$ cat config.mk
export PLATFORM = ihp-sg13g2
export DESIGN_NAME = axicb_qos_arbiter
export DESIGN_NICKNAME = d
export VERILOG_FILES = /design/src/rtl/axicb_arb_pkg.sv /design/src/rtl/axicb_rr_picker.sv /design/src/rtl/axicb_qos_arbiter.sv
export SDC_FILE = /design/constraint.sdc
export NUM_CORES = 1
export LEC_CHECK = 0
export BUFFER_PORTS_ARGS = -buffer_cell sg13g2_buf_4
export CAP_MARGIN = 10
export CORE_MARGIN = 20
export CORE_UTILIZATION = 50
export CTS_CLUSTER_SIZE = 4
export DETAILED_ROUTE_END_ITERATION = 6
export PLACE_DENSITY_LB_ADDON = 0.05
export SLEW_MARGIN = 20
export SYNTH_ARGS = -nofsm -noshare
export SYNTH_HDL_FRONTEND = slang
export SYNTH_SLANG_ARGS = --single-unit
$ cat constraint.sdc
create_clock -name aclk -period 4.3 [get_ports aclk]
set_input_delay 0.86 -clock aclk [delete_from_list [all_inputs] [get_ports aclk]]
set_output_delay 0.86 -clock aclk [all_outputs]
set_load 0.02 [all_outputs]
$ cat src/rtl/axicb_arb_pkg.sv
// ============================================================================
// Module : axicb_arb_pkg
// Brief  : Shared FSM state type and width helpers for the QoS arbiter.
// Rev    : 1.0
// ============================================================================
`default_nettype none

package axicb_arb_pkg;

    typedef enum logic [0:0] {
        ST_IDLE    = 1'b0,
        ST_GRANTED = 1'b1
    } arb_state_t;

    localparam int AGE_W = 8;

    // max(1, clog2(n)): used for PRIO_W, ID_W and level-index widths
    function automatic int width_of(input int n);
        return (n <= 2) ? 1 : $clog2(n);
    endfunction

endpackage

`default_nettype wire

$ cat src/rtl/axicb_rr_picker.sv
// ============================================================================
// Module : axicb_rr_picker
// Brief  : Combinational round-robin pick, searching upward from ptr+1 with wrap.
// Rev    : 1.0
// ============================================================================
`default_nettype none

module axicb_rr_picker #(
    parameter int N = 4,
    parameter int W = 2
) (
    input  logic [N-1:0] req,
    input  logic [W-1:0] ptr,
    output logic [N-1:0] gnt,
    output logic         vld
);

    logic [W-1:0] idx;

    always_comb begin
        gnt = '0;
        vld = 1'b0;
        idx = '0;
        for (int k = 1; k <= N; k++) begin
            idx = W'((int'(ptr) + k) % N);
            if (!vld && req[idx]) begin
                gnt[idx] = 1'b1;
                vld      = 1'b1;
            end
        end
    end

endmodule

`default_nettype wire

$ cat src/rtl/axicb_qos_arbiter.sv
// ============================================================================
// Module : axicb_qos_arbiter
// Brief  : Static-priority round-robin arbiter with age-based promotion.
// Rev    : 1.0
// ============================================================================
`default_nettype none

module axicb_qos_arbiter
    import axicb_arb_pkg::*;
#(
    parameter int                                  REQ_NB       = 4,
    parameter int                                  PRIO_NB      = 4,
    parameter logic [REQ_NB*width_of(PRIO_NB)-1:0] REQ_PRIORITY = '0,
    parameter int                                  AGE_EN       = 1,
    parameter int                                  AGE_MAX      = 8
) (
    input  logic                        aclk,
    input  logic                        srst,
    input  logic                        en,
    input  logic [REQ_NB-1:0]           req,
    input  logic                        done,
    output logic [REQ_NB-1:0]           grant,
    output logic                        grant_vld,
    output logic [width_of(REQ_NB)-1:0] grant_id
);

    localparam int PRIO_W = width_of(PRIO_NB);
    localparam int ID_W   = width_of(REQ_NB);
    localparam int NLVL   = PRIO_NB + 1;
    localparam int LVL_W  = width_of(NLVL);

    for (genvar i = 0; i < REQ_NB; i++) begin : g_prio_chk
        if (int'(REQ_PRIORITY[i*PRIO_W +: PRIO_W]) >= PRIO_NB) begin : g_bad
            $error("REQ_PRIORITY field %0d exceeds PRIO_NB-1", i);
        end
    end

    arb_state_t        state_q, state_d;
    logic [REQ_NB-1:0] grant_q, grant_d;
    logic [ID_W-1:0]   id_q, id_d;
    logic [ID_W-1:0]   ptr_q [NLVL];
    logic [ID_W-1:0]   ptr_d [NLVL];
    logic [AGE_W-1:0]  age_q [REQ_NB];
    logic [AGE_W-1:0]  age_d [REQ_NB];

    logic [REQ_NB-1:0] promoted;
    logic [REQ_NB-1:0] lvl_req [NLVL];
    logic [REQ_NB-1:0] lvl_gnt [NLVL];
    logic              lvl_vld [NLVL];
    logic [REQ_NB-1:0] win;
    logic [ID_W-1:0]   win_id;
    logic [LVL_W-1:0]  win_lvl;
    logic              win_vld;
    logic              gnt_evt;

    always_comb begin
        promoted = '0;
        for (int i = 0; i < REQ_NB; i++) begin
            promoted[i] = (AGE_EN != 0) && (age_q[i] == AGE_W'(AGE_MAX));
        end
    end

    // Promoted requesters live only in the virtual level PRIO_NB
    always_comb begin
        for (int l = 0; l < NLVL; l++) begin
            lvl_req[l] = '0;
            for (int i = 0; i < REQ_NB; i++) begin
                lvl_req[l][i] = req[i] && (promoted[i] ? (l == PRIO_NB)
                                : (int'(REQ_PRIORITY[i*PRIO_W +: PRIO_W]) == l));
            end
        end
    end

    for (genvar l = 0; l < NLVL; l++) begin : g_lvl
        axicb_rr_picker #(
            .N (REQ_NB),
            .W (ID_W)
        ) u_pick (
            .req (lvl_req[l]),
            .ptr (ptr_q[l]),
            .gnt (lvl_gnt[l]),
            .vld (lvl_vld[l])
        );
    end

    always_comb begin
        win     = '0;
        win_lvl = '0;
        win_vld = 1'b0;
        win_id  = '0;
        for (int l = 0; l < NLVL; l++) begin
            if (lvl_vld[l]) begin
                win     = lvl_gnt[l];
                win_lvl = LVL_W'(l);
                win_vld = 1'b1;
            end
        end
        for (int i = 0; i < REQ_NB; i++) begin
            if (win[i]) win_id = ID_W'(i);
        end
    end

    assign gnt_evt = en && win_vld && ((state_q == ST_IDLE) || done);

    always_comb begin
        state_d = state_q;
        grant_d = grant_q;
        id_d    = id_q;
        ptr_d   = ptr_q;
        if (gnt_evt) begin
            state_d        = ST_GRANTED;
            grant_d        = win;
            id_d           = win_id;
            ptr_d[win_lvl] = win_id;
        end else if ((state_q == ST_GRANTED) && done) begin
            state_d = ST_IDLE;
            grant_d = '0;
            id_d    = '0;
        end
    end

    always_comb begin
        for (int i = 0; i < REQ_NB; i++) begin
            age_d[i] = age_q[i];
            if (AGE_EN == 0) begin
                age_d[i] = '0;
            end else if (gnt_evt && win[i]) begin
                age_d[i] = '0;
            end else if (gnt_evt && req[i]) begin
                if (age_q[i] != AGE_W'(AGE_MAX)) age_d[i] = age_q[i] + AGE_W'(1);
            end else if (!req[i] && !((state_q == ST_GRANTED) && grant_q[i])) begin
                age_d[i] = '0;
            end
        end
    end

    always_ff @(posedge aclk) begin
        if (srst) begin
            state_q <= ST_IDLE;
            grant_q <= '0;
            id_q    <= '0;
            for (int l = 0; l < NLVL; l++) ptr_q[l] <= ID_W'(REQ_NB - 1);
            for (int i = 0; i < REQ_NB; i++) age_q[i] <= '0;
        end else begin
            state_q <= state_d;
            grant_q <= grant_d;
            id_q    <= id_d;
            ptr_q   <= ptr_d;
            age_q   <= age_d;
        end
    end

    assign grant     = grant_q;
    assign grant_vld = (state_q == ST_GRANTED);
    assign grant_id  = id_q;

endmodule

`default_nettype wire
; Word level (Yosys, flattened, before mapping)
; Cells that the tools add are included.
[totals]
inputBits = 8
out_inout_bits = 7
reg_bits = 49
[op_classes]
n_eq_ne = 12
reduce_logical = 100
n_mux = 166
order_cmp = 42
add_sub_neg = 24
n_bitwise = 17
[ops]
columns = operator, count
row1 = two-way mux 4 bit, 27
row2 = two-way mux 8 bit, 12
row3 = two-way mux 1 bit, 77
row4 = logical AND 1 bit, 63
row5 = "less-than comparator 2 x 3 -> 1 bit, second input constant", 20
row6 = OR 4 bit, 15
row7 = binary-select mux 1 bit (select 2 bit), 20
row8 = demux 1 bit (select 2 bit), 20
row9 = "greater-or-equal comparator 2 x 1 -> 1 bit, second input constant", 20
row10 = "adder 8 x 1 -> 8 bit, second input constant", 4
row11 = "== test 8 x 4 -> 1 bit, second input constant", 4
row12 = "!= test 8 x 4 -> 1 bit, second input constant", 4
row13 = zero test 1 bit, 23
row14 = "adder 2 x 1 -> 2 bit, second input constant", 10
row15 = "adder 2 bit, second input constant", 10
row16 = bitwise mux 10 bit, 1
row17 = two-way mux 2 bit, 5
row18 = nonzero test 2 bit, 5
row19 = two-way mux 3 bit, 3
row20 = "!= test 2 x 1 -> 1 bit, second input constant", 4
row21 = AND reduction 2 bit, 4
row22 = OR reduction 2 bit, 4
row23 = demux 2 bit (select 3 bit), 1
row24 = "greater-or-equal comparator 4 bit, second input constant", 1
row25 = other kinds (4), 4

; Logic depth before layout (Yosys ltp)
; Gate-level depths: netlist of the first run.
[logic_depth]
word_depth = 25
ltp_mapped = 9
ltp_nobuf = 7

; Cells and area by module
; A second synthesis of the first run with hierarchy kept.
[hier_totals]
hier_cells = 453
area_unflattened_um2 = 6176.0
[by_module_without_submodules]
columns = module, seq_area_each_um2, area_per_inst_um2, cells_per_inst, n_inst
row1 = axicb_qos_arbiter, 2400.5, 5127.2, 332, 1
row2 = axicb_rr_picker at g_lvl[1].u_pick ..., 0.0, 214.1, 24, 3
row3 = axicb_rr_picker at g_lvl[0].u_pick, 0.0, 205.0, 25, 1
row4 = axicb_rr_picker at g_lvl[4].u_pick, 0.0, 201.4, 24, 1

; Least setup slack after synthesis of the first run
; Ideal clock, no wire load.
[synth_timing]
path_kind = input-to-reg
start = input port req[3]
end = register age_q[6] in the netlist's numbering
setup_ns = 0.118
required_time_ns = 4.182
stages = 8
slack_ns = 2.247
n_path_buf = 2
arrival_ns = 1.935
cell_sequence = buf_2 -> nand4_1 -> nand4_1 -> buf_8 -> nor4_2 -> a21o_2 -> a221oi_1 -> and2_1
[synth_via]
elab_chain_cells = 23
[synth_lines]
columns = item, line_no
row1 = start: declaration, axicb_qos_arbiter.sv:20  ; input logic [REQ_NB-1:0] req,
row2 = logical AND 1 bit, axicb_qos_arbiter.sv:68  ; lvl_req[l][i] = req[i] && (promoted[i] ? (l == PRIO_NB)
row3 = binary-select mux 1 bit (select 2 bit), axicb_rr_picker.sv:26  ; if (!vld && req[idx]) begin
row4 = two-way mux 1 bit (not written as such), axicb_rr_picker.sv:26
row5 = two-way mux 1 bit, axicb_rr_picker.sv:26
row6 = zero test 1 bit, axicb_rr_picker.sv:26
row7 = logical AND 1 bit, axicb_rr_picker.sv:26
row8 = two-way mux 1 bit, axicb_rr_picker.sv:26
row9 = zero test 1 bit, axicb_rr_picker.sv:26
row10 = [2 not listed], n/a
row11 = zero test 1 bit, axicb_rr_picker.sv:26
row12 = logical AND 1 bit, axicb_rr_picker.sv:26
row13 = two-way mux 1 bit, axicb_rr_picker.sv:26
row14 = two-way mux 1 bit (5 in series), axicb_qos_arbiter.sv:92  ; if (lvl_vld[l]) begin
row15 = logical AND 1 bit (2 in series), axicb_qos_arbiter.sv:103  ; assign gnt_evt = en && win_vld && ((state_q == ST_IDLE) || done);
row16 = logical AND 1 bit, axicb_qos_arbiter.sv:129  ; end else if (gnt_evt && req[i]) begin
row17 = != test 2 x 1 -> 1 bit (no line) / nonzero test 2 bit (equally long branches), n/a
row18 = AND reduction 2 bit (no line), n/a
row19 = end signal: assignment, axicb_qos_arbiter.sv:149  ; age_q <= age_d;
row20 = end: declaration, axicb_qos_arbiter.sv:43  ; logic [AGE_W-1:0] age_q [REQ_NB];
; Parallel ways exist; a longest one is shown, timed or not. The select of a mux whose other input is x is not followed.
; A chain may end at the register's enable or synchronous reset.

; Worst setup path in the final report of the first run
[layout_timing]
start = input port req[1]
end = register age_q[5] in the netlist's numbering
; The elaborated chain is that of the path after synthesis.

==> results of run 1 <==
## flip-flops by register name, summed over array words and instances (netlist names)
| name | flops |
|---|---|
| grant | 4 |
| grant_id | 2 |
| grant_vld | 1 |
| age_q | 32 |
| ptr_q | 4 |
## worst max path at each step
stage | from | to | slack [ps] | cells after the start
6_report | req[1] | age_q[5] | 2060 | 7
5_1_grt | req[1] | age_q[5] | 1950 | 7
4_1_cts | req[1] | age_q[5] | 2090 | 7
3_5_place_dp | req[1] | age_q[5] | 1850 | 7
3_3_place_gp | req[1] | age_q[6] | 1920 | 7
2_1_floorplan | req[3] | age_q[6] | 2250 | 8
## power groups by stage
stage / clock, W / combinational (W) / sequential (W)
floorplan: 0 / 0.0000392 / 0.000559
global placement: 0 / 0.0000606 / 0.000560
detailed placement: 0 / 0.0000609 / 0.000560
CTS: 0.000184 / 0.0000615 / 0.000552
global route: 0.000199 / 0.0000692 / 0.000553
finish: 0.000175 / 0.0000622 / 0.000552
## metrics by stage
stage	util (%)	instance area, um2	hold WS [ps]	power, W	setup WS (ps)
after floorplan	-	4968	291.7	0.0005985	2247
final	60.96	5309	306.2	0.0007897	2056
after global routing	60.96	5309	351.8	0.0008207	1948
after CTS	60.96	5309	315.8	0.0007975	2086
after detailed placement	59.15	5151	300.2	0.0006205	1851
after global placement	59.15	5151	287.5	0.0006201	1922
## cell usage in the layout (no fill, tap or decap), types with 3 or more instances in the layout
cell type / netlist / routed
xor2_1: 9 / 9
tiehi: 1 / 43
nand4_1: 10 / 10
a21oi_1: 27 / 27
a21o_1: 11 / 11
o21ai_1: 17 / 17
nor4_1: 16 / 16
xnor2_1: 14 / 14
nand3_1: 21 / 21
dfrbpq_1: 43 / 43
and2_1: 20 / 20
nor2_1: 21 / 21
a221oi_1: 4 / 4
buf_1: 5 / 8
nand2_1: 26 / 26
nor3_1: 11 / 11
buf_4: 0 / 23
a22oi_1: 7 / 7
nor2b_1: 8 / 8
nand3b_1: 3 / 3
and3_1: 3 / 3
inv_1: 11 / 16
## metal layers
metal   GRT usage [%]  up-vias  share of wire, %
Metal5              0        -                 0
Metal2          16.08     1019                53
Metal4              0        0               1.9
Metal1              -     1217                 -
Metal3          10.10       41                45
## cell type report
type                            instances  area (um2)
Multi-Input combinational cell        239        2411
Tie cell                               43       312.1
Fill cell                             473        3400
Sequential cell                        43        2107
Clock buffer                            9       130.6
Inverter                               11       59.88
Timing Repair Buffer                   22       261.3
Clock inverter                          5       27.22
## worst max-delay path, stage by stage
cell and delay [ps]:
buf_4 80, nand4_1 320, nand4_1 300, nor4_2 100, a21o_2 170, a221oi_1 360, and2_1 170
## kinds of logic (layout without fill, tap and decap cells)
| logic type | Yosys count | count (layout) | synth area share, % |
|---|---|---|---|
| XOR/XNOR | 23 | 23 | 7.160 |
| flip-flops | 43 | 43 | 45.18 |
| multiplexers | 1 | 1 | 0.3891 |
| AO/OA/AOI/OAI | 67 | 67 | 14.74 |
| other | 1 | 43 | 0.1557 |
| AND/OR/NAND/NOR | 148 | 148 | 29.42 |
| buffers and inverters | 19 | 47 | 2.957 |
==> metrics.cfg, run 1 <==
[pwr]
p_int_w=0.0006485
power.density_nw_per_um2=148.8
p_sw_share_pct=17.85
ir_drop_v=0.001884
seq_power_share_pct=70.0
p_switching_w=0.0001410
p_leak_nw=230.8
p_comb_share_pct=7.9
p_clk_share_pct=22.2

[grt]
grt_start_max_net_pins=9
grt_pass1_vias=2205
grt_use_total_pct=6.372
grt_pass1_wl_mm=13.15
antenna_found_initial=0
gr-total-overflow=0

[synth]
synth_top_cells_by_area=dfrbpq_1 45%, a21oi_1 5.3%, xnor2_1 4.4%, nand3_1 4.1%, nand2_1 4.0%
syn_avg_cell_area_um2=15.44
yosysSeqAreaShare_pct=45.18
yosys.area.top_type_share_pct=45.18
synth.most_common_cell=dfrbpq_1
yosys_most_used_dff=dfrbpq_1
synth_common_cells=43 x dfrbpq_1, 27 x a21oi_1, 26 x nand2_1
syn_inst=302
synth_seq_cells=43
syn_area_um2=4663
ys_types=31
yosys.area.top_type=dfrbpq_1
yosys_warnings=1

[worst_hold_path]
whs_endpoint=grant_id[1]
hp-class=reg2reg
hp-start=grant_id[1]
whs_path_depth=2

[floorplanning]
io_pins=15
core_region_area_um2=8709
rows=24
die_area_um2=18650
start_util_pct=53.54
die-width_um=136.6
dieHeight_um=136.6
well_tap_count=0

[sta]
tightest_slew_ps=426.7
drv_fanout=0
finClkSkew_ps=5.625
slew_headroom_pct=82.98
period_share_pct=52.19
fmax_mhz=445.6
slew_viol_final=0
rsz0062_at_grt=no
setup_tns_ps=0
hold_viol=0
post-route-min-period_ps=2244
setup_viol=0

[flow_run]
maxCapViolations=0

[clocking]
cts_hold_buffers=0
root_buffer=buf_4
clk_pin_slew_ps=50
postCtsSetupBuffers=0
cts.sinks=43
numCtsBuffers=9
clock_path_buffers=2
ctsResizeCount=0
clk_latency_ps=230
htree_levels=3
cts_tree=done

[setup_path]
r2r_cells=7
reg2reg_to=age_q[5]
r2r_setup_slack_ps=2220
critPathKind=in2reg
crit_path_end_kind=register
worst-path-max-fanout=8
timing.rr.start=age_q[21]
cp.required_ps=4410
arrival_ps=2360
startpoint_type=input port

[place]
io_buffers=14
dp.cells=358
routabilityCongestion=0.4742
dp.final_hpwl_mm=6.090

[cells_and_area]
n_antenna_cell=0
syn2layout_area_growth_pct=13.85
drive_gt1_share_pct=6.989
fin_nets=377
final_cells=372

[route]
vias_per_cell=6.121
wirelength_mm=8.020
initialDrtViolationCount=130
dr_total_vias=2277
drc=0
wl_metal2_mm=4.237
wl_metal4_um=149
drt.antenna.violating_nets=0
wl_metal3_mm=3.634
dr.pass1.iters=4
routedWlPerCell_um=21.56

[run_status]
status=completed

Power figures use the tool's default switching activity.
==> inputs of run 2 (changes only) <==
Clock period 4.3 ns to 2.13 ns, I/O delays scaled along.
==> run 2 against run 1 <==
Compared with the run above: sequential share of layout area down 0.27 points; flip-flop and latch count unchanged; largest cell class unchanged; cell count is 1.3% higher; highest routed layer unchanged; critical path depth is the same; sequential power up 100%; largest power group unchanged; critical endpoint is now age_q[28].
==> metrics.cfg, run 2 (same netlist as run 1, synthesis figures left out) <==
[pwr]
p_clk_share_pct=22.0
seq_power_share_pct=70.1
p_int_w=0.001310
p_comb_share_pct=8.0
ir_drop_v=0.001699
power.density_nw_per_um2=297.8
p_sw_share_pct=17.67
p_switching_w=0.0002812
total_power_w=0.001592
p_leak_nw=228.2

[clocking]
clk_latency_ps=230
clock_path_buffers=2
cts_hold_buffers=0
numCtsBuffers=9
htree_levels=3
postCtsSetupBuffers=0
cts_tree=done
clk_pin_slew_ps=40
root_buffer=buf_4
ctsResizeCount=0
cts.sinks=43

[sta]
setup_viol=0
drv_fanout=0
setup_tns_ps=0
tightest_slew_ps=350.3
slew_viol_final=0
period_share_pct=87.65
hold_viol=0
hold_slack_ps=294.3
slew_headroom_pct=86.03
finClkSkew_ps=4.868
rsz0062_at_grt=no
fmax_mhz=535.7
post-route-min-period_ps=1867

[floorplanning]
core_region_area_um2=8709
well_tap_count=0
rows=24
die_area_um2=18650
io_pins=15
start_util_pct=53.54
dieHeight_um=136.6
die-width_um=136.6

[setup_path]
cp.required_ps=2200
startpoint_type=register
r2r_cells=7
crit_path_end_kind=register
critPathKind=reg2reg
reg2reg_to=age_q[28]
worst-path-max-fanout=8
r2r_setup_slack_ps=260
timing.rr.start=age_q[24]
arrival_ps=1930

[cells_and_area]
final_util_pct=61.38
n_antenna_cell=0
largest_reg_flops=32
syn2layout_area_growth_pct=14.63
drive_gt1_share_pct=6.897
largest_register=age_q
mostFrequentLayoutCells=43 x dfrbpq_1, 43 x tiehi, 27 x a21oi_1
fin_nets=382

[place]
io_buffers=14
dp.final_hpwl_mm=6.075
routabilityCongestion=0.4762

[route]
vias_per_cell=5.902
drt.antenna.violating_nets=0
dr.pass1.iters=4
wirelength_mm=7.902
drc=0
routedWlPerCell_um=20.96
dr_total_vias=2225
initialDrtViolationCount=80

[grt]
grt_pass1_vias=2328
antenna_found_initial=0
grt_pass1_wl_mm=13.33
gr-total-overflow=0
grt_use_total_pct=6.394
grt_start_max_net_pins=9

[flow_run]
maxCapViolations=0

[run_status]
status=completed

[worst_hold_path]
whs_endpoint=grant_id[1]
hp-start=grant_id[1]
whs_path_depth=2
hp-class=reg2reg

run 2: cell types whose count changed in the layout (fill, tap and decap cells not counted):
| cell | delta |
|---|---|
| buf_1 | +5 |
run 2: critical path, cell delays in order, from the launching register on:
cell,delay (ps)
dfrbpq_1,220
nor4_1,240
nand4_1,310
nand4_1,190
buf_1,170
or4_1,140
a21oi_1,220
nor4_1,220
run 2: cell type report:
cell class | instances | area [um2]
clock buffers | 9 | 130.6
clock inverters | 5 | 27.22
fillers | 478 | 3364
inverters | 11 | 59.88
multi-input cells | 239 | 2411
flip-flops and latches | 43 | 2107
tie cells | 43 | 312.1
repair buffers | 27 | 297.6
run 2: power by group through the flow:
stage / combinational [W] / clock, W / sequential (W)
after detailed placement: 0.000125 / 0 / 0.00113
final: 0.000127 / 0.000350 / 0.00112
after floorplan: 0.0000791 / 0 / 0.00113
after global routing: 0.000142 / 0.000391 / 0.00112
after CTS: 0.000126 / 0.000364 / 0.00111
after global placement: 0.000125 / 0 / 0.00113
run 2: how the worst max path moves through the flow:
stage | end | startpoint | slack (ps)
floorplan | age_q[6] | req[3] | 510
global placement | age_q[2] | req[1] | 340
detailed placement | age_q[20] | req[0] | 310
CTS | age_q[28] | age_q[24] | 310
global route | age_q[28] | age_q[24] | 70
finish | age_q[28] | age_q[24] | 260
run 2: layer usage:
layer | up-vias | global-route usage, % | wire [um]
Metal5 | - | 0 | 0
Metal4 | 0 | 0 | 114
Metal3 | 34 | 10.49 | 3657
Metal2 | 965 | 15.67 | 4131
Metal1 | 1226 | - | -
run 2: per-stage QoR:
step | cells | worst slack (ps) | area (um2)
6_report | 377 | 263.1 | 5345
5_1_grt | 377 | 74.33 | 5345
2_1_floorplan | 344 | 510.8 | 4968
3_5_place_dp | 363 | 305.1 | 5187
4_1_cts | 377 | 311.9 | 5345
3_3_place_gp | 363 | 343.9 | 5187
==> inputs of run 3 (changes only) <==
Clock period 2.13 ns to 1.5 ns, I/O delays scaled along.
==> run 3 against run 2 <==
Compared with the run above: the run now ends with setup timing unresolved; sequential power is 41% higher; sequential share of layout area is 6.4 points lower; clock-buffer cell count stayed put; utilization is 12 points higher; cell area is 20% higher; cell count is 23% higher; largest power group unchanged.
==> metrics.cfg, run 3 (same netlist as run 1, synthesis figures left out) <==
[run_status]
status=finished with violations
violations=setup timing

[cells_and_area]
fillers=424
mostFrequentLayoutCells=77 x buf_1, 43 x tiehi, 37 x dfrbpq_1
multi_input_area_um2=2682
drive_gt1_share_pct=19.44
largest_reg_flops=32
syn2layout_area_growth_pct=37.67
fin_nets=468
largest_register=age_q
final_common_cell=buf_1
n_antenna_cell=0
seq_area_um2=2117

[grt]
antenna_found_initial=0
gr-total-overflow=0
grt_pass1_wl_mm=14.90
grt_pass1_vias=2639
grt_start_max_net_pins=9
grt_use_total_pct=7.052

[sta]
setup_tns_ps=-193.8
hold_slack_ps=233.8
setup_viol=12
tightest_slew_ps=334.4
period_share_pct=102.4
slew_viol_final=0
layout_setup_ws_ps=-36.48
fmax_mhz=650.8
drv_fanout=0
hold_viol=0
rsz0062_at_grt=yes
post-route-min-period_ps=1536
finClkSkew_ps=10.88
slew_headroom_pct=86.66

[floorplanning]
start_util_pct=53.54
die-width_um=136.6
dieHeight_um=136.6
well_tap_count=0
core_region_area_um2=8709
rows=24
die_area_um2=18650
io_pins=15

[pwr]
ir_drop_v=0.003300
p_leak_nw=176.0
power.density_nw_per_um2=363.3
total_power_w=0.002332

[setup_path]
arrival_ps=1640
timing.rr.start=age_q[6]
startpoint_type=register
crit_path_end_kind=register
reg2reg_to=age_q[1]
r2r_cells=10
worst-path-max-fanout=5
critPathKind=reg2reg
cp.required_ps=1610
r2r_setup_slack_ps=-40

[worst_hold_path]
hp-class=in2reg
whs_endpoint=grant[2]
hp-start=srst
whs_path_depth=2

[flow_run]
maxCapViolations=0

[clocking]
numCtsBuffers=9
cts_hold_buffers=0
cts_tree=done
htree_levels=3
cts.sinks=43
clk_pin_slew_ps=50
root_buffer=buf_4
clock_path_buffers=2
clk_latency_ps=240

[route]
dr.pass1.iters=4
drt.antenna.violating_nets=0
wl_metal4_um=569
wl_metal3_mm=3.876
dr_total_vias=2634
wirelength_mm=9.661
routedWlPerCell_um=20.87
initialDrtViolationCount=132
drc=0
vias_per_cell=5.689
wl_metal2_mm=5.183

[place]
io_buffers=14
routabilityCongestion=0.4722
dp.final_hpwl_mm=6.863
place_ws_ps=-158.3

run 3: cell count changes in the layout (fill, tap and decap cells not counted), moves of 7 or more:
cell / change
buf_1: +64
nor4_1: -14
nor4_2: +14
a21oi_1: -10
a21oi_2: +10
buf_2: +10
buf_8: +7
run 3: worst max-delay path by stage:
stage                    from     endpoint  slack (ps)  cells past startpoint
floorplan              req[3]     age_q[6]           7                      8
finish               age_q[6]     age_q[1]         -40                     10
global route         age_q[3]  grant_id[1]        -150                     10
CTS                 age_q[23]     age_q[5]         -10                      9
detailed placement     req[0]    age_q[21]        -160                      9
global placement       req[0]    age_q[22]        -100                      9
run 3: worst max-delay path: stages (launching register included):
cell      delay [ps]
dfrbpq_1         190
nor2_1            70
nand4_1           70
buf_4            120
nand4_1          300
nor4_2           200
a21o_2           150
buf_1             90
buf_8             80
a21o_1           120
a21oi_2           40
run 3: layout make-up:
type	instances	area share, %
tie cells	43	4.862
repair buffers	113	16.99
clock inverters	5	0.4240
multi-input cells	239	41.77
inverters	11	0.9327
flip-flops and latches	43	32.98
clock buffers	9	2.035
run 3: repair_timing:
action | in CTS | in global routing
setup endpoints to repair | 38 | 41
gates resized for setup | 6 | 47
pin swaps | 9 | 34
setup buffers | 5 | 10
run 3: per-stage QoR:
stage	cell area (um2)	instances	util (%)
after global routing	6419	463	73.71
after global placement	5808	438	66.69
final	6419	463	73.71
after CTS	6060	457	69.58
after floorplan	4968	344	-
after detailed placement	5808	438	66.69
run 3: report_power, final:
part	switching, W	internal (W)
clock network	0.000276	0.000231
registers	0.0000131	0.00156
logic	0.000146	0.000101
total	0.000435	0.00190
run 3: routing by layer:
metal | global-route usage, % | part of all wire (%) | vias to the layer above
Metal2 | 18.34 | 54 | 1131
Metal5 | 0 | 0.33 | -
Metal3 | 10.75 | 40 | 99
Metal1 | - | - | 1399
Metal4 | 0.02565 | 5.9 | 5
